### src/rtl/sys_pkg.sv
`default_nettype none
// +--------------------------------------------------------------------+
// | sys_pkg : shared states, mode codes and width helpers              |
// | Rev 1.0                                                            |
// +--------------------------------------------------------------------+
package sys_pkg;

    typedef enum logic [2:0] {
        S_IDLE     = 3'd0,
        S_LAUNCH   = 3'd1,
        S_WAIT     = 3'd2,
        S_NEXT     = 3'd3,
        S_PASS_END = 3'd4,
        S_REDO     = 3'd5
    } state_t;

    localparam logic [1:0] MODE_LEFT  = 2'b01;
    localparam logic [1:0] MODE_RIGHT = 2'b10;
    localparam logic [1:0] MODE_BOTH  = 2'b11;

    function automatic int phase_w(input int l, input int n);
        return $clog2(l / n + 1);
    endfunction

    function automatic int block_w(input int l, input int k, input int n);
        return $clog2(l * k / n + 1);
    endfunction

    function automatic int rows_w(input int l);
        return $clog2(l + 1);
    endfunction

    function automatic int attempt_w(input int max_retry);
        return $clog2(max_retry + 2);
    endfunction

endpackage
`default_nettype wire

### src/rtl/systemizer_seq_if.sv
`default_nettype none
// +--------------------------------------------------------------------+
// | systemizer_seq_if : phase-engine and matrix-regen handshake bundle |
// | Rev 1.0                                                            |
// +--------------------------------------------------------------------+
interface systemizer_seq_if
    import sys_pkg::*;
#(
    parameter int N = 20,
    parameter int L = 200,
    parameter int K = 400
);
    logic                          phase_start;
    logic                          phase_pivot;
    logic [phase_w(L, N)-1:0]      phase_idx;
    logic [block_w(L, K, N)-1:0]   phase_start_block;
    logic [block_w(L, K, N)-1:0]   phase_end_block;
    logic [rows_w(L)-1:0]          phase_rows;
    logic                          phase_done;
    logic                          phase_fail;
    logic                          regen_req;
    logic                          regen_ack;

    modport master (
        output phase_start, phase_pivot, phase_idx, phase_start_block,
               phase_end_block, phase_rows, regen_req,
        input  phase_done, phase_fail, regen_ack
    );

    modport slave (
        input  phase_start, phase_pivot, phase_idx, phase_start_block,
               phase_end_block, phase_rows, regen_req,
        output phase_done, phase_fail, regen_ack
    );
endinterface
`default_nettype wire

### src/rtl/sys_phase_cursor.sv
`default_nettype none
// +--------------------------------------------------------------------+
// | sys_phase_cursor : phase index, start block and active row count   |
// | Rev 1.0                                                            |
// +--------------------------------------------------------------------+
module sys_phase_cursor
    import sys_pkg::*;
#(
    parameter int N = 20,
    parameter int L = 200,
    parameter int K = 400
) (
    input  wire logic                        clk,
    input  wire logic                        rst,
    input  wire logic                        clear,
    input  wire logic                        advance,
    output logic [phase_w(L, N)-1:0]         idx,
    output logic [block_w(L, K, N)-1:0]      start_block,
    output logic [rows_w(L)-1:0]             rows,
    output logic                             last_phase
);
    localparam int PW = phase_w(L, N);
    localparam int BW = block_w(L, K, N);
    localparam int RW = rows_w(L);

    logic [PW-1:0] r_idx;
    logic [BW-1:0] r_start_block;
    logic [RW-1:0] r_rows;

    always_ff @(posedge clk or posedge rst) begin
        if (rst) begin
            r_idx         <= '0;
            r_start_block <= '0;
            r_rows        <= '0;
        end else if (clear) begin
            r_idx         <= '0;
            r_start_block <= '0;
            r_rows        <= RW'(L);
        end else if (advance) begin
            r_idx         <= r_idx + PW'(1);
            r_start_block <= r_start_block + BW'(L);
            // Remaining rows never drop below one block.
            r_rows        <= (r_rows > RW'(2 * N)) ? r_rows - RW'(N) : RW'(N);
        end
    end

    assign idx         = r_idx;
    assign start_block = r_start_block;
    assign rows        = r_rows;
    assign last_phase  = (r_idx == PW'(L / N - 1));

endmodule
`default_nettype wire

### src/rtl/systemizer_seq.sv
`default_nettype none
// +--------------------------------------------------------------------+
// | systemizer_seq : retry-capable sequencer for block Gaussian        |
// | systemization. Optional SYSTEMIZER_PERF_EN adds cycle/redo counts. |
// | Rev 1.0                                                            |
// +--------------------------------------------------------------------+
module systemizer_seq
    import sys_pkg::*;
#(
    parameter int N         = 20,
    parameter int L         = 200,
    parameter int K         = 400,
    parameter int MAX_RETRY = 3
) (
    input  wire logic                          clk,
    input  wire logic                          rst,
    input  wire logic                          start,
    input  wire logic [1:0]                    mode,
    input  wire logic                          abort,
    output logic                               busy,
    output logic [attempt_w(MAX_RETRY)-1:0]    attempt,
    output logic                               success,
    output logic                               fail,
`ifdef SYSTEMIZER_PERF_EN
    output logic [31:0]                        cycles,
    output logic [15:0]                        redo_total,
`endif
    systemizer_seq_if.master                   eng
);
    localparam int BW = block_w(L, K, N);
    localparam int AW = attempt_w(MAX_RETRY);
    localparam logic [BW-1:0] c_left_end  = BW'(L * L / N);
    localparam logic [BW-1:0] c_right_end = BW'(L * K / N);
    localparam logic [AW-1:0] c_max_retry = AW'(MAX_RETRY);

    state_t         r_state, w_next;
    logic [1:0]     r_mode;
    logic           r_left;
    logic [BW-1:0]  r_end_block;
    logic [AW-1:0]  r_attempt;
    logic           r_success, r_fail;

    logic w_clear, w_advance, w_accept, w_set_right, w_retry;
    logic w_success, w_fail, w_last, w_mode_valid, w_mode_left;

    assign w_mode_valid = (mode == MODE_LEFT) || (mode == MODE_RIGHT) || (mode == MODE_BOTH);
    assign w_mode_left  = (mode == MODE_LEFT) || (mode == MODE_BOTH);

    sys_phase_cursor #(.N(N), .L(L), .K(K)) u_cursor (
        .clk         (clk),
        .rst         (rst),
        .clear       (w_clear),
        .advance     (w_advance),
        .idx         (eng.phase_idx),
        .start_block (eng.phase_start_block),
        .rows        (eng.phase_rows),
        .last_phase  (w_last)
    );

    always_ff @(posedge clk or posedge rst) begin
        if (rst) r_state <= S_IDLE;
        else     r_state <= w_next;
    end

    always_comb begin
        w_next      = r_state;
        w_clear     = 1'b0;
        w_advance   = 1'b0;
        w_accept    = 1'b0;
        w_set_right = 1'b0;
        w_retry     = 1'b0;
        w_success   = 1'b0;
        w_fail      = 1'b0;
        if (abort && r_state != S_IDLE) begin
            w_next = S_IDLE;
            w_fail = 1'b1;
        end else begin
            case (r_state)
                S_IDLE: if (start && w_mode_valid) begin
                    w_accept = 1'b1;
                    w_clear  = 1'b1;
                    w_next   = S_LAUNCH;
                end
                S_LAUNCH: w_next = S_WAIT;
                // A pivot failure outranks a simultaneous done; the right pass never pivots.
                S_WAIT: begin
                    if (eng.phase_fail && r_left) w_next = S_REDO;
                    else if (eng.phase_done)      w_next = w_last ? S_PASS_END : S_NEXT;
                end
                S_NEXT: begin
                    w_advance = 1'b1;
                    w_next    = S_LAUNCH;
                end
                S_PASS_END: begin
                    if (r_left && r_mode == MODE_BOTH) begin
                        w_clear     = 1'b1;
                        w_set_right = 1'b1;
                        w_next      = S_LAUNCH;
                    end else begin
                        w_success = 1'b1;
                        w_next    = S_IDLE;
                    end
                end
                S_REDO: begin
                    if (r_attempt > c_max_retry) begin
                        w_fail = 1'b1;
                        w_next = S_IDLE;
                    end else if (eng.regen_ack) begin
                        w_retry = 1'b1;
                        w_clear = 1'b1;
                        w_next  = S_LAUNCH;
                    end
                end
                default: w_next = S_IDLE;
            endcase
        end
    end

    always_ff @(posedge clk or posedge rst) begin
        if (rst) begin
            r_mode      <= 2'b00;
            r_left      <= 1'b0;
            r_end_block <= '0;
            r_attempt   <= '0;
            r_success   <= 1'b0;
            r_fail      <= 1'b0;
        end else begin
            r_success <= w_success;
            r_fail    <= w_fail;
            if (w_accept) begin
                r_mode      <= mode;
                r_left      <= w_mode_left;
                r_end_block <= w_mode_left ? c_left_end : c_right_end;
                r_attempt   <= AW'(1);
            end else if (w_set_right) begin
                r_left      <= 1'b0;
                r_end_block <= c_right_end;
            end else if (w_retry) begin
                r_attempt   <= r_attempt + AW'(1);
                r_left      <= 1'b1;
                r_end_block <= c_left_end;
            end
        end
    end

`ifdef SYSTEMIZER_PERF_EN
    logic [31:0] r_cycles;
    logic [15:0] r_redo_total;

    always_ff @(posedge clk or posedge rst) begin
        if (rst) begin
            r_cycles     <= '0;
            r_redo_total <= '0;
        end else begin
            if (w_accept)                                r_cycles <= '0;
            else if (r_state != S_IDLE && r_cycles != '1) r_cycles <= r_cycles + 32'd1;
            if (w_next == S_REDO && r_state == S_WAIT && r_redo_total != '1)
                r_redo_total <= r_redo_total + 16'd1;
        end
    end

    assign cycles     = r_cycles;
    assign redo_total = r_redo_total;
`endif

    assign busy                = (r_state != S_IDLE);
    assign attempt             = r_attempt;
    assign success             = r_success;
    assign fail                = r_fail;
    assign eng.phase_start     = (r_state == S_LAUNCH);
    assign eng.phase_pivot     = r_left;
    assign eng.phase_end_block = r_end_block;
    assign eng.regen_req       = (r_state == S_REDO) && (r_attempt <= c_max_retry);

endmodule
`default_nettype wire
### src/flat_wrapper.sv
// flat-port wrapper written by rule: the top's interface ports become plain ports
module systemizer_seq_flat import sys_pkg::*;
#(
    parameter int N         = 20,
    parameter int L         = 200,
    parameter int K         = 400,
    parameter int MAX_RETRY = 3
)
  (clk, rst, start, mode, abort, busy, attempt, success, fail, eng_phase_start, eng_phase_pivot, eng_phase_idx, eng_phase_start_block, eng_phase_end_block, eng_phase_rows, eng_regen_req, eng_phase_done, eng_phase_fail, eng_regen_ack);
  systemizer_seq_if #(.N(N), .L(L), .K(K)) eng_i ();
  input  wire logic clk;
  input  wire logic rst;
  input  wire logic start;
  input  wire logic [1:0] mode;
  input  wire logic abort;
  output logic busy;
  output logic [attempt_w(MAX_RETRY)-1:0] attempt;
  output logic success;
  output logic fail;
  output wire logic [$bits(eng_i.phase_start)-1:0] eng_phase_start;
  output wire logic [$bits(eng_i.phase_pivot)-1:0] eng_phase_pivot;
  output wire logic [$bits(eng_i.phase_idx)-1:0] eng_phase_idx;
  output wire logic [$bits(eng_i.phase_start_block)-1:0] eng_phase_start_block;
  output wire logic [$bits(eng_i.phase_end_block)-1:0] eng_phase_end_block;
  output wire logic [$bits(eng_i.phase_rows)-1:0] eng_phase_rows;
  output wire logic [$bits(eng_i.regen_req)-1:0] eng_regen_req;
  input wire logic [$bits(eng_i.phase_done)-1:0] eng_phase_done;
  input wire logic [$bits(eng_i.phase_fail)-1:0] eng_phase_fail;
  input wire logic [$bits(eng_i.regen_ack)-1:0] eng_regen_ack;
  assign eng_phase_start = eng_i.phase_start;
  assign eng_phase_pivot = eng_i.phase_pivot;
  assign eng_phase_idx = eng_i.phase_idx;
  assign eng_phase_start_block = eng_i.phase_start_block;
  assign eng_phase_end_block = eng_i.phase_end_block;
  assign eng_phase_rows = eng_i.phase_rows;
  assign eng_regen_req = eng_i.regen_req;
  assign eng_i.phase_done = eng_phase_done;
  assign eng_i.phase_fail = eng_phase_fail;
  assign eng_i.regen_ack = eng_regen_ack;
  systemizer_seq #(.N(N), .L(L), .K(K), .MAX_RETRY(MAX_RETRY)) u_core (.clk(clk), .rst(rst), .start(start), .mode(mode), .abort(abort), .busy(busy), .attempt(attempt), .success(success), .fail(fail), .eng(eng_i));
endmodule
### config.mk
export PLATFORM = asap7
export DESIGN_NAME = systemizer_seq_flat
export DESIGN_NICKNAME = d
export VERILOG_FILES = /design/src/rtl/sys_pkg.sv /design/src/rtl/systemizer_seq_if.sv /design/src/rtl/sys_phase_cursor.sv /design/src/rtl/systemizer_seq.sv /design/src/flat_wrapper.sv
export SDC_FILE = /design/constraint.sdc
export NUM_CORES = 1
export LEC_CHECK = 0
export BUFFER_PORTS_ARGS = -buffer_cell BUFx4_ASAP7_75t_R
export CAP_MARGIN = 10
export CORE_UTILIZATION = 25
export CORNER = WC
export DETAILED_ROUTE_END_ITERATION = 16
export PLACE_DENSITY = 0.56
export REMOVE_ABC_BUFFERS = 1
export SKIP_LAST_GASP = 1
export SYNTH_ARGS = -nofsm -noshare
export SYNTH_HDL_FRONTEND = slang
export SYNTH_HIERARCHICAL = 1
export SYNTH_MINIMUM_KEEP_SIZE = 0
export SYNTH_SLANG_ARGS = --single-unit
### constraint.sdc
# times in ps, capacitances in fF
create_clock -name clk -period 1510 [get_ports clk]
set_input_delay 302 -clock clk [delete_from_list [all_inputs] [get_ports clk]]
set_output_delay 302 -clock clk [all_outputs]
set_load 5 [all_outputs]
## Word-level counts from Yosys, hierarchy flattened

Index checks and enable logic that the tools add are counted.

| storage, ports and cells | value |
|---|---|
| output and inout bits | 45 |
| register bits | 47 |
| logic and storage cells | 92 |
| input bits | 9 |

| operators by class | value |
|---|---|
| $add $sub $neg | 4 |
| reduce and logical (&&, ||, !) cells | 15 |
| order comparisons | 3 |
| equal/unequal tests | 14 |
| mux-type cells | 46 |

Operator list:

| kind | count |
|---|---|
| 12-bit two-way mux | 6 |
| 3-bit two-way mux | 10 |
| 8-bit two-way mux | 3 |
| 1-bit two-way mux | 23 |
| 3-bit one-hot mux with 6 select lines | 1 |
| 12-bit by 8-bit adder with 12-bit output, second input constant | 1 |
| 8-bit by 6-bit > comparator with 1-bit output, second input constant | 1 |
| 4-bit two-way mux | 2 |
| 4-bit by 2-bit inequality test with 1-bit output, second input constant | 2 |
| 8-bit by 5-bit subtractor with 8-bit output, second input constant | 1 |
| 2-bit equality test, second input constant | 3 |
| 3-bit by 2-bit equality test with 1-bit output, second input constant | 2 |
| 3-bit equality test, second input constant | 2 |
| 3-bit nonzero test | 2 |
| 1-bit logical AND | 5 |
| 4-bit by 1-bit adder with 4-bit output, second input constant | 1 |
| 4-bit equality test, second input constant | 1 |
| 2-bit nonzero test | 2 |
| 3-bit by 1-bit adder with 3-bit output, second input constant | 1 |
| 3-bit by 1-bit equality test with 1-bit output, second input constant | 1 |
| 3-bit by 2-bit > comparator with 1-bit output, second input constant | 1 |
| 3-bit by 2-bit less-or-equal comparator with 1-bit output, second input constant | 1 |
| 3-bit zero test | 1 |
| 1-bit logical OR | 3 |
| other kinds (6) | 6 |

## Longest topological paths before layout

Gate-level depths: netlist of run 1.

| depth | value |
|---|---|
| depth in word-level cells | 9 |
| depth in mapped cells | 12 |
| mapped depth without buffers | 8 |

## Cells and area by module

Netlist of run 1, hierarchy kept.

Modules (own cells, without submodules):

| module | sequential area each (um^2) | cells each | times used | area an instance (um^2) |
|---|---|---|---|---|
| sys_phase_cursor | 7.203 | 114 | 1 | 15.674 |
| systemizer_seq | 4.928 | 96 | 1 | 12.058 |

## Worst setup path before layout of run 1

OpenSTA, ideal clock, no wires.

| timing | value |
|---|---|
| kind | in2reg |
| from | input port mode[0] |
| to | register u_core.u_cursor.r_start_block[10] (netlist: u_core/u_cursor/start_block[10]) |
| arrival time | 622.6 ps |
| buffers on the path | 3 |
| slack | 849.0 ps |
| library setup time | 38.4 ps |
| cell stages on the path | 10 |
| data required time | 1471.6 ps |
| path through | OAI21x1 > OR2x2 > BUFx3 > AND2x2 > NAND2x1 > BUFx2 > INVx1 > BUFx2 > OAI21x1 > AOI21x1 |

| between the ends | value |
|---|---|
| longest elaborated chain between the ends | 8 |
| elaborated cells between the ends (all ways) | 11 |
| classes of those cells | eq/ne (3); mux (4); reduce/logical (4) |

Ends and longest elaborated chain:

| element | line | source |
|---|---|---|
| start, declared | flat_wrapper.sv:14 | `input wire logic [1:0] mode;` |
| 2-bit by 1-bit equality test with 1-bit output / 2-bit equality test (equally long branches) | systemizer_seq.sv:46 | `assign w_mode_valid = (mode == MODE_LEFT) \|\| (mode == MODE_RIGHT) \|\| (mode == MODE_BOTH);` |
| 1-bit logical OR | systemizer_seq.sv:46 |  |
| 1-bit logical OR * | systemizer_seq.sv:46 |  |
| 1-bit logical AND * | systemizer_seq.sv:79 | `S_IDLE: if (start && w_mode_valid) begin` |
| 1-bit two-way mux * | systemizer_seq.sv:79 |  |
| 1-bit one-hot mux with 3 select lines * | systemizer_seq.sv:78 | `case (r_state)` |
| 1-bit two-way mux * | systemizer_seq.sv:74 | `if (abort && r_state != S_IDLE) begin` |
| named net u_core.w_clear | systemizer_seq.sv:43 | `logic w_clear, w_advance, w_accept, w_set_right, w_retry;` |
| 12-bit two-way mux / 2-bit nonzero test (equally long branches) | - |  |
| end signal, assigned | sys_phase_cursor.sv:41 | `r_start_block <= r_start_block + BW'(L);` |
| end, declared | sys_phase_cursor.sv:27 | `logic [BW-1:0] r_start_block;` |

Mark *: on every way through the listed nets, which the timed path passes. The rest lies on a longest branch.
A chain may end at the register's enable or synchronous reset.

## Worst setup path after layout of run 1

| timing | value |
|---|---|
| from | register u_core.r_state[1] |
| to | output port eng_regen_req |

| between the ends | value |
|---|---|
| longest elaborated chain between the ends | 2 |

Ends and longest elaborated chain:

| element | line | source |
|---|---|---|
| start, declared | systemizer_seq.sv:36 | `state_t r_state, w_next;` |
| start signal, assigned | systemizer_seq.sv:62 | `else r_state <= w_next;` |
| 3-bit equality test | systemizer_seq.sv:173 | `assign eng.regen_req = (r_state == S_REDO) && (r_attempt <= c_max_retry);` |
| 1-bit logical AND | systemizer_seq.sv:173 |  |
| end, declared | flat_wrapper.sv:26 | `output wire logic [$bits(eng_i.regen_req)-1:0] eng_regen_req;` |

No other way between the ends.

==> results of run 1 <==
## registers in the layout, summed over array words and instances (netlist names)
name and flops:
u_core/r_state 3, u_core/r_mode 2, u_core/u_cursor/idx 4, u_core/fail 1, u_core/attempt 3, u_core/eng.phase_end_block 3
u_core/u_cursor/start_block 9, u_core/success 1, u_core/u_cursor/rows 6
## final cells by class
| cell class | count | area [µm²] |
|---|---|---|
| Tie cell | 41 | 1.79 |
| Timing Repair Buffer | 44 | 4.49 |
| Multi-Input combinational cell | 112 | 11.9 |
| Fill cell | 536 | 72.4 |
| Sequential cell | 32 | 12.1 |
| Tap cell | 76 | 2.22 |
| Clock buffer | 8 | 0.685 |
| Inverter | 41 | 1.92 |
## how the worst max path moves through the flow
stage,endpoint,start,cells past startpoint
finish,eng_regen_req,u_core/r_state[1]$_DFFE_PP0P_,4
CTS,eng_regen_req,u_core/r_state[1]$_DFFE_PP0P_,4
detailed placement,u_core/u_cursor/start_block[11]$_DFFE_PP0P_,mode[0],7
floorplan,u_core/u_cursor/idx[3]$_DFFE_PP0P_,abort,6
global route,eng_regen_req,u_core/r_state[1]$_DFFE_PP0P_,4
global placement,u_core/u_cursor/idx[3]$_DFFE_PP0P_,abort,7
## layout by cell type (no fill, tap or decap), drive strengths merged, types with 6 or more instances in the layout
cell        n
BUF        52
INV        41
DFFASRHQN  32
TIEHI      32
AND3       18
AO21       13
NAND2      12
AND2        9
TIELO       9
OA21        8
OR3         8
OAI21       7
XNOR2       7
AOI21       6
## Yosys cell counts, drive strengths merged
| library cell | number | area [µm²] |
|---|---|---|
| INV | 41 | 1.92 |
| DFFASRHQN | 32 | 12.1 |
| BUF | 21 | 1.63 |
| AND3 | 18 | 1.72 |
| AO21 | 13 | 1.14 |
| NAND2 | 12 | 1.11 |
| AND2 | 9 | 0.787 |
| OA21 | 8 | 0.816 |
| OR3 | 8 | 0.714 |
| OAI21 | 7 | 0.816 |
| XNOR2 | 7 | 1.15 |
| AOI21 | 6 | 0.700 |
| AND4 | 4 | 0.423 |
| NOR2 | 4 | 0.350 |
| OR4 | 4 | 0.437 |
| AOI211 | 3 | 0.525 |
| OA211 | 2 | 0.233 |
| OR2 | 2 | 0.175 |
| TIEHI | 2 | 0.0875 |
| TIELO | 2 | 0.0875 |
| AND5 | 1 | 0.117 |
| AO211 | 1 | 0.233 |
| AO221 | 1 | 0.146 |
| AO32 | 1 | 0.117 |
| NOR3 | 1 | 0.160 |
## logic make-up (layout without fill, tap and decap cells)
group           Yosys count  in the layout  synth area share, %
buf+inv                  62             93                 12.8
flops                    32             32                 43.7
other cells               4             41                0.631
xor+xnor                  7              7                 4.15
simple gates             63             63                 21.6
compound gates           42             42                 17.0
## layer usage
layer / up-vias / GRT usage [%] / share of wire, %
M7: - / 0 / 0
M6: 0 / 0 / 0
M5: 0 / 1.18 / 3.1
M4: 29 / 1.95 / 9.8
M3: 96 / 7.86 / 45
M2: 1057 / 10.3 / 42
M1: 751 / - / -
## power by group through the flow
stage          clock network, mW  logic, mW  registers [mW]
6_report                  0.0117     0.0453          0.0290
5_1_grt                   0.0126     0.0474          0.0296
4_1_cts                   0.0119     0.0458          0.0291
3_5_place_dp                   0     0.0456          0.0296
3_3_place_gp                   0     0.0456          0.0296
2_1_floorplan                  0     0.0330          0.0287
## metrics by stage
step                util [%]  std cells  hold WS, ps  cell area, µm²  worst slack, ps
detailed placement      32.0        346         90.2            34.4              786
finish                  32.7        354         88.2            35.1              817
global placement        32.0        346         85.2            34.4              792
global route            32.7        354         90.8            35.1              803
floorplan                  -        226         81.2            27.7              866
CTS                     32.7        354         89.4            35.1              816
## worst max-delay path, delay by kind of cell, from the launching register on
| family | cells | cell delay, ps |
|---|---|---|
| and+or+nand+nor | 1 | 78 |
| buffers and inverters | 3 | 93 |
| DFF | 1 | 143 |
==> out/summary.txt, run 1 <==
outcome -> finished, final reports clean
HP Start -> u_core/attempt[2]$_DFFE_PP0P_
Hold Path Cell Cnt -> 1
# port buffers -> 44
H-tree depth -> 2
Power Dens Cells -> 2450 nW/µm²
M4 WL -> 53 µm
Worst R2R Start -> u_core/r_state[1]$_DFFE_PP0P_
Final Hold Viols -> 0
static leakage -> 407 nW
Worst path max stage delay -> 143 ps
Worst VDD drop -> 1.05 mV
synth warn -> 34
CP max FO -> 8
setup TNS -> 0 ps
setup violators final -> 0
ANT cells -> 0
ratio of cells with drive above 1 in the final layout -> 32.7%
NetSw -> 0.0377 mW
post-CTS setup buffers -> 0
total gr overflow -> 0
# resized after CTS -> 0
Hold/Removal Path Class -> register to register
Total GRT Usage -> 4.31%
clock power share -> 13.5%
Die Width -> 12.5 µm
Routed M2 length -> 225 µm
CP max stage cell -> DFFASRHQNx1
vias in the first global route -> 1,757
DR vias/cell -> 5.46
Final Max Slew Viols -> 0
relative slew slack -> 20.7%
Die Ht -> 12.5 µm
crit path cell chain -> INVx4 > OR4x2 > INVx1 > BUFx4
Tcrit/Tclk final -> 45.9%
first-pass GRT wire length -> 852 µm
Synth cell types -> 37
Worst Hold End -> u_core/attempt[2]$_DFFE_PP0P_
r2r setup slk -> 947 ps
# DRC -> 0
worst slew pin tran -> 254 ps
Internal Pwr Total -> 0.0479 mW
CTS tree -> built
First DRT Iteration DRCs -> 34
Comb pwr share -> 52.7%
clock-pin slew on the worst setup and hold paths -> 46 ps
Worst EP required -> 1208 ps
M3 Routed Length -> 244 µm
Crit Path Class -> register to primary output
CORE AREA -> 107 µm²
Design Power -> 0.0860 mW
clk buf depth -> 2
site row count -> 38
Post-DRT Antenna Nets -> 0
Initial Util -> 25.8%
hpwl dp -> 431 µm
drt wl/cell -> 1.53 µm
Max Clock Freq -> 1440 MHz
area grow syn2layout -> 26.6%
I/O pin total -> 54
GP Congestion -> 0.519
R2R depth -> 7
worst-skew pair later-pin latency -> 75 ps
via count -> 1,933
CP Capture Type -> primary output
DR pass1 iterations -> 2
clock skew -> 6.44 ps
crit path DAT -> 391 ps
synthesized flop and latch total -> 32
switching share of total power -> 43.8%
sequential share of the synthesized area -> 43.7%
Sinks on Clock Net -> 32
crit path time final -> 693 ps
Root Buffer -> BUFx2
Avg Inst Size Synth -> 0.132 µm²
RSZ-0062 raised after global routing -> no
Die Footprint -> 157 µm²
Max Cap Viol -> 0
Inserted Clock Buffers -> 5
Post-Route WL -> 540 µm
Net count, final -> 286
worst r2r dst -> u_core/u_cursor/rows[4]$_DFFE_PP0P_
largest net degree at the start of global routing -> 20
cell area after synthesis -> 27.7 µm²
sequential fraction of design power -> 33.8%
Startpoint Class -> register
Post-Synthesis Cells -> 210
hold_buf cts -> 0
Note: power is estimated with default switching activity, not from simulation.
==> inputs of run 2 (changes only) <==
--- a/config.mk
+++ b/config.mk
@@ -10,7 +10,7 @@
 export CORE_UTILIZATION = 25
 export CORNER = WC
 export DETAILED_ROUTE_END_ITERATION = 16
-export PLACE_DENSITY = 0.56
+export PLACE_DENSITY = 0.58
 export REMOVE_ABC_BUFFERS = 1
 export SKIP_LAST_GASP = 1
 export SYNTH_ARGS = -nofsm -noshare
==> constraint.sdc (replaced) <==
# times in ps, capacitances in fF
create_clock -name clk -period 580 [get_ports clk]
set_input_delay 116 -clock clk [delete_from_list [all_inputs] [get_ports clk]]
set_output_delay 116 -clock clk [all_outputs]
set_load 5 [all_outputs]
==> run 2 against run 1 <==
- sequential share of layout area is 0.40 points lower
- routed wire length increased by 2.0%
- via count up 1.9%
- core utilization is 0.38 points higher
- register-to-register slack lost 880 ps
- sequential cell count did not move
- final cell count rose by 0.56%
- clock power rose to 3.4 times the previous value
- worst setup slack got worse by 750 ps
- critical endpoint is now u_core/u_cursor/start_block[11]$_DFFE_PP0P_
- largest cell class unchanged
- highest routed layer unchanged
==> out/summary.txt, run 2 (synthesis gave the netlist of run 1 again) <==
Post-DRT Antenna Nets -> 0 (unchanged)
via count -> 1,969 (+1.9%)
static leakage -> 417 nW (+2.5%)
CP max FO -> 13 (+5)
Die Width -> 12.5 µm (unchanged)
drt wl/cell -> 1.55 µm (+1.5%)
post-CTS setup buffers -> 0 (unchanged)
crit path cell chain -> AND3x4 > INVx3 > OR2x2 > AND2x2 > NAND2x1 > INVx1 > AND3x2
Hold WS -> 71.5 ps (-16.7 ps)
Die Footprint -> 157 µm² (unchanged)
CP max stage cell -> DFFASRHQNx1
max FFs per register -> 9 (unchanged)
most common cell after layout, fill and taps aside -> BUFx4
cell area after layout -> 35.5 µm² (+1.2%)
dpl cells -> 348 (+0.58%)
Startpoint Class -> register
Die Ht -> 12.5 µm (unchanged)
worst-skew pair later-pin latency -> 75 ps (about the same)
Final Max Slew Viols -> 0 (unchanged)
Worst path max stage delay -> 146 ps (+3 ps)
Initial Util -> 25.8% (unchanged)
clk buf depth -> 2 (unchanged)
outcome -> finished, final reports clean
setup violators final -> 0 (unchanged)
Sinks on Clock Net -> 32 (unchanged)
Power Dens Cells -> 6570 nW/µm² (+170%)
# port buffers -> 44 (unchanged)
setup TNS -> 0 ps (unchanged)
Hold/Removal Path Class -> primary input to register
crit path DAT -> 561 ps (+170 ps)
DR vias/cell -> 5.53 (+1.3%)
Crit Path Class -> register to register
Worst EP required -> 629 ps (-579 ps)
site row count -> 38 (unchanged)
GP Congestion -> 0.526 (+1.5%)
Max Clock Freq -> 1950 MHz
relative slew slack -> 19.8% (-0.86 points)
ANT cells -> 0 (unchanged)
hold_buf cts -> 0 (unchanged)
Total GRT Usage -> 4.39% (+0.082 points)
Post-Route WL -> 551 µm (+2.0%)
CORE AREA -> 107 µm² (unchanged)
Worst VDD drop -> 2.37 mV (+130%)
worst slew pin tran -> 257 ps (+2.74 ps)
ratio of cells with drive above 1 in the final layout -> 33.2% (+0.48 points)
total gr overflow -> 0 (unchanged)
I/O pin total -> 54 (unchanged)
Final Hold Viols -> 0 (unchanged)
final cell count without fillers -> 356 (+0.56%)
H-tree depth -> 2 (unchanged)
clock-pin slew on the worst setup and hold paths -> 48 ps (+2 ps)
vias in the first global route -> 1,924 (+9.5%)
DR pass1 iterations -> 2 (unchanged)
first-pass GRT wire length -> 888 µm (+4.2%)
crit path time final -> 512 ps
Net count, final -> 288 (+0.70%)
RSZ-0062 raised after global routing -> no
First DRT Iteration DRCs -> 103 (+200%)
clock skew -> 7.31 ps (+0.871 ps)
area grow syn2layout -> 28.1%
placed cell area -> 34.6 µm² (+0.42%)
# resized after CTS -> 0 (unchanged)
Root Buffer -> BUFx2
hpwl dp -> 438 µm (+1.6%)
Inserted Clock Buffers -> 5 (unchanged)
CTS tree -> built
Max Cap Viol -> 0 (unchanged)
Tcrit/Tclk final -> 88.3%
largest net degree at the start of global routing -> 20 (unchanged)
# DRC -> 0 (unchanged)
most frequent cells in the layout -> BUFx4 (44), INVx1 (37), DFFASRHQNx1 (32), TIEHIx1 (32), AND3x1 (15)
CP Capture Type -> register
-- run 2: power by group --
group          leakage, nW  total, mW  switching (mW)  internal [mW]
Sequential            69.5     0.0756          0.0169         0.0586
Clock                 16.5     0.0399          0.0172         0.0227
Combinational          331      0.118          0.0650         0.0526
-- run 2: critical path, delay by kind of cell (launching register included) --
family	cells	cell delay [ps]
AND/OR/NAND/NOR	5	250
flip-flops	1	146
buffers and inverters	2	86
-- run 2: area by class of cell --
| type | instances | area, µm² |
|---|---|---|
| tie cells | 41 | 1.79 |
| multi-input cells | 112 | 11.9 |
| flip-flops and latches | 32 | 12.1 |
| well taps | 76 | 2.22 |
| inverters | 41 | 1.92 |
| fillers | 542 | 72.0 |
| repair buffers | 46 | 4.64 |
| clock buffers | 8 | 0.948 |
-- run 2: metal layers --
layer | vias to the layer above | wire [µm] | track usage, % | part of all wire, %
M3 | 92 | 258 | 8.54 | 47
M7 | - | 0 | 0 | 0
M1 | 754 | - | - | -
M5 | 0 | 21 | 1.27 | 3.8
M2 | 1094 | 219 | 9.55 | 40
M4 | 29 | 51 | 2.24 | 9.3
M6 | 0 | 0 | 0 | 0
-- run 2: path summary, 6_finish.rpt --
kind                                                           start                                     endpoint  slack, ps  cells after the start
max reg2reg                            u_core/r_state[1]$_DFFE_PP0P_  u_core/u_cursor/start_block[11]$_DFFE_PP0P_         68                      7
max                                    u_core/r_state[1]$_DFFE_PP0P_  u_core/u_cursor/start_block[11]$_DFFE_PP0P_         68                      7
min reg2reg                u_core/eng.phase_end_block[5]$_DFFE_PP0P_    u_core/eng.phase_end_block[5]$_DFFE_PP0P_         86                      1
max in group asynchronous                                        rst          u_core/u_cursor/rows[6]$_DFFE_PP0P_        411                      2
min                                                            abort                u_core/r_state[0]$_DFFE_PP0P_         72                      2
min in group asynchronous                                        rst    u_core/eng.phase_end_block[5]$_DFFE_PP0P_         88                      2
-- run 2: metrics by stage --
stage	setup slack, ps	total power [mW]	utilization (%)
after floorplan	55.5	0.160	-
after global placement	80.0	0.195	32.2
after detailed placement	73.7	0.196	32.2
after CTS	67.3	0.235	33.0
after global routing	52.0	0.243	33.0
final	67.8	0.233	33.0
==> inputs of run 3 (changes only) <==
--- a/config.mk
+++ b/config.mk
@@ -7,6 +7,7 @@
 export LEC_CHECK = 0
 export BUFFER_PORTS_ARGS = -buffer_cell BUFx4_ASAP7_75t_R
 export CAP_MARGIN = 10
+export CORE_ASPECT_RATIO = 0.5
 export CORE_UTILIZATION = 25
 export CORNER = WC
 export DETAILED_ROUTE_END_ITERATION = 16
==> run 3 against run 2 <==
- die area up 1.6%
- power rose by 2.7%
- sequential power hardly changed
- non-clock buffer count stayed put
- final cell count decreased by 6.2%
- register-to-register slack is essentially flat
- routed wire length is 0.18% higher
- core utilization shrank 0.69 points
- worst setup slack got worse by 0.36 ps
==> out/summary.txt, run 3 (synthesis gave the netlist of run 1 again) <==
via count -> 1,988 (+0.96%)
CP Capture Type -> register
Max Cap Viol -> 0 (unchanged)
worst slew pin tran -> 256 ps (-0.252 ps)
Buf+Inv Stages, Crit Path -> 3 (+1)
GP Congestion -> 0.551 (+4.7%)
area of the multi-input gates -> 11.9 µm² (unchanged)
clock-pin slew on the worst setup and hold paths -> 32 ps (-16 ps)
hpwl dp -> 439 µm (+0.25%)
ratio of cells with drive above 1 in the final layout -> 33.2% (unchanged)
Post-Route WL -> 552 µm (+0.18%)
Startpoint Class -> register
sequential fraction of design power -> 31.7% (-0.7 points)
Routed M2 length -> 196 µm (-11%)
switching share of total power -> 41.7% (-0.76 points)
drt wl/cell -> 1.65 µm (+6.8%)
relative slew slack -> 19.9% (+0.079 points)
crit path cell chain -> INVx1 > OR4x2 > INVx1 > BUFx2 > AND3x1 > XNOR2x2 > AND2x2
# resized after CTS -> 0 (unchanged)
Initial Util -> 25.6% (-0.18 points)
R2R depth -> 7 (unchanged)
I/O pin total -> 54 (unchanged)
clock skew -> 4.79 ps (-2.52 ps)
total gr overflow -> 0 (unchanged)
Die Footprint -> 160 µm² (+1.6%)
first-pass GRT wire length -> 870 µm (-2.0%)
Power Dens Cells -> 6840 nW/µm² (+4.2%)
dpl cells -> 326 (-6.3%)
CORE AREA -> 108 µm² (+0.72%)
NetSw -> 0.0999 mW (+0.86%)
Sinks on Clock Net -> 32 (unchanged)
vias in the first global route -> 1,909 (-0.78%)
clk buf depth -> 2 (unchanged)
# DRC -> 0 (unchanged)
# port buffers -> 44 (unchanged)
Total GRT Usage -> 4.35% (-0.047 points)
Internal Pwr Total -> 0.139 mW (+4.1%)
RSZ-0062 raised after global routing -> no
Design Power -> 0.240 mW (+2.7%)
Worst path max stage delay -> 123 ps (-23 ps)
Inserted Clock Buffers -> 5 (unchanged)
clock power share -> 19.3% (+2.2 points)
crit path time final -> 513 ps (+0.359 ps)
Worst VDD drop -> 1.33 mV (-44%)
DR pass1 iterations -> 2 (unchanged)
DR vias/cell -> 5.95 (+7.6%)
register area -> 12.1 µm² (unchanged)
CTS tree -> built
Die Ht -> 9.45 µm (-25%)
delay-heaviest family, CP -> buffers and inverters
Hold/Removal Path Class -> primary input to register
worst-skew pair later-pin latency -> 80 ps (+5 ps)
Crit Path Class -> register to register
Hold Path Cell Cnt -> 2 (unchanged)
H-tree depth -> 2 (unchanged)
r2r setup slk -> 67 ps (about the same)
placed cell area -> 33.9 µm² (-1.9%)
Hold WS -> 70.4 ps (-1.12 ps)
cell area after layout -> 35.0 µm² (-1.4%)
Final Hold Viols -> 0 (unchanged)
fillers -> 515 (-5.0%)
setup TNS -> 0 ps (unchanged)
ANT cells -> 0 (unchanged)
Tcrit/Tclk final -> 88.4% (about the same)
outcome -> finished, final reports clean
slack of the critical path -> 67.4 ps (-0.359 ps)
Util after Layout -> 32.4% (-0.69 points)
CP max FO -> 7 (-6)
area grow syn2layout -> 26.3%
Root Buffer -> BUFx4
Die Width -> 16.9 µm (+35%)
Post-DRT Antenna Nets -> 0 (unchanged)
cell repeated most along the worst path -> INVx1
Comb pwr share -> 49.0% (-1.5 points)
First DRT Iteration DRCs -> 23 (-78%)
M3 Routed Length -> 269 µm (+4.3%)
Max Clock Freq -> 1950 MHz (about the same)
CP max stage cell -> DFFASRHQNx1
setup violators final -> 0 (unchanged)
static leakage -> 421 nW (+0.85%)
dpl ws -> 68.2 ps (-5.47 ps)
WP depth -> 7 (unchanged)
Final Max Slew Viols -> 0 (unchanged)
hold_buf cts -> 0 (unchanged)
Worst EP required -> 634 ps (+4 ps)
largest net degree at the start of global routing -> 20 (unchanged)
site row count -> 27 (-29%)
crit path DAT -> 566 ps (+5 ps)
max FFs per register -> 9 (unchanged)
most frequent cells in the layout -> BUFx4 (49), INVx1 (37), DFFASRHQNx1 (32), TIEHIx1 (32), AND3x1 (15)
post-CTS setup buffers -> 0 (unchanged)
most common cell after layout, fill and taps aside -> BUFx4
M4 WL -> 50 µm (-2.0%)
Net count, final -> 288 (unchanged)
final cell count without fillers -> 334 (-6.2%)
[run 3: cell types whose count changed in the layout (fill, tap and decap cells not counted)]
cell	before	now
BUFx2	7	2
BUFx4	44	49
[run 3: cell type report]
type,instances,area share [%]
sequential,32,34.6
multi-input combinational,112,33.9
timing repair buffer,46,13.2
inverter,41,5.50
tie,41,5.12
tap,54,4.50
clock buffer,8,3.12
[run 3: final timing paths]
kind,start,end
setup / recovery,u_core/r_state[2]$_DFFE_PP0P_,u_core/u_cursor/start_block[5]$_DFFE_PP0P_
hold / removal,abort,u_core/r_state[0]$_DFFE_PP0P_
setup reg to reg,u_core/r_state[2]$_DFFE_PP0P_,u_core/u_cursor/start_block[5]$_DFFE_PP0P_
hold reg to reg,u_core/eng.phase_end_block[5]$_DFFE_PP0P_,u_core/eng.phase_end_block[5]$_DFFE_PP0P_
max in group asynchronous,rst,u_core/u_cursor/idx[2]$_DFFE_PP0P_
min in group asynchronous,rst,u_core/eng.phase_end_block[6]$_DFFE_PP0P_
[run 3: metal layers]
layer | track usage, % | part of all wire [%] | vias to the layer above
M7 | 0 | 0 | -
M2 | 8.34 | 36 | 1072
M1 | - | - | 755
M4 | 2.10 | 9.1 | 47
M3 | 8.76 | 49 | 114
M5 | 2.08 | 6.3 | 0
M6 | 0 | 0 | 0
[run 3: power groups by stage]
stage          sequential (mW)  clock (mW)  combinational, mW
3_5_place_dp            0.0772           0              0.118
3_3_place_gp            0.0768           0              0.118
5_1_grt                 0.0772      0.0485              0.123
4_1_cts                 0.0760      0.0469              0.119
2_1_floorplan           0.0747           0             0.0856
6_report                0.0759      0.0463              0.118
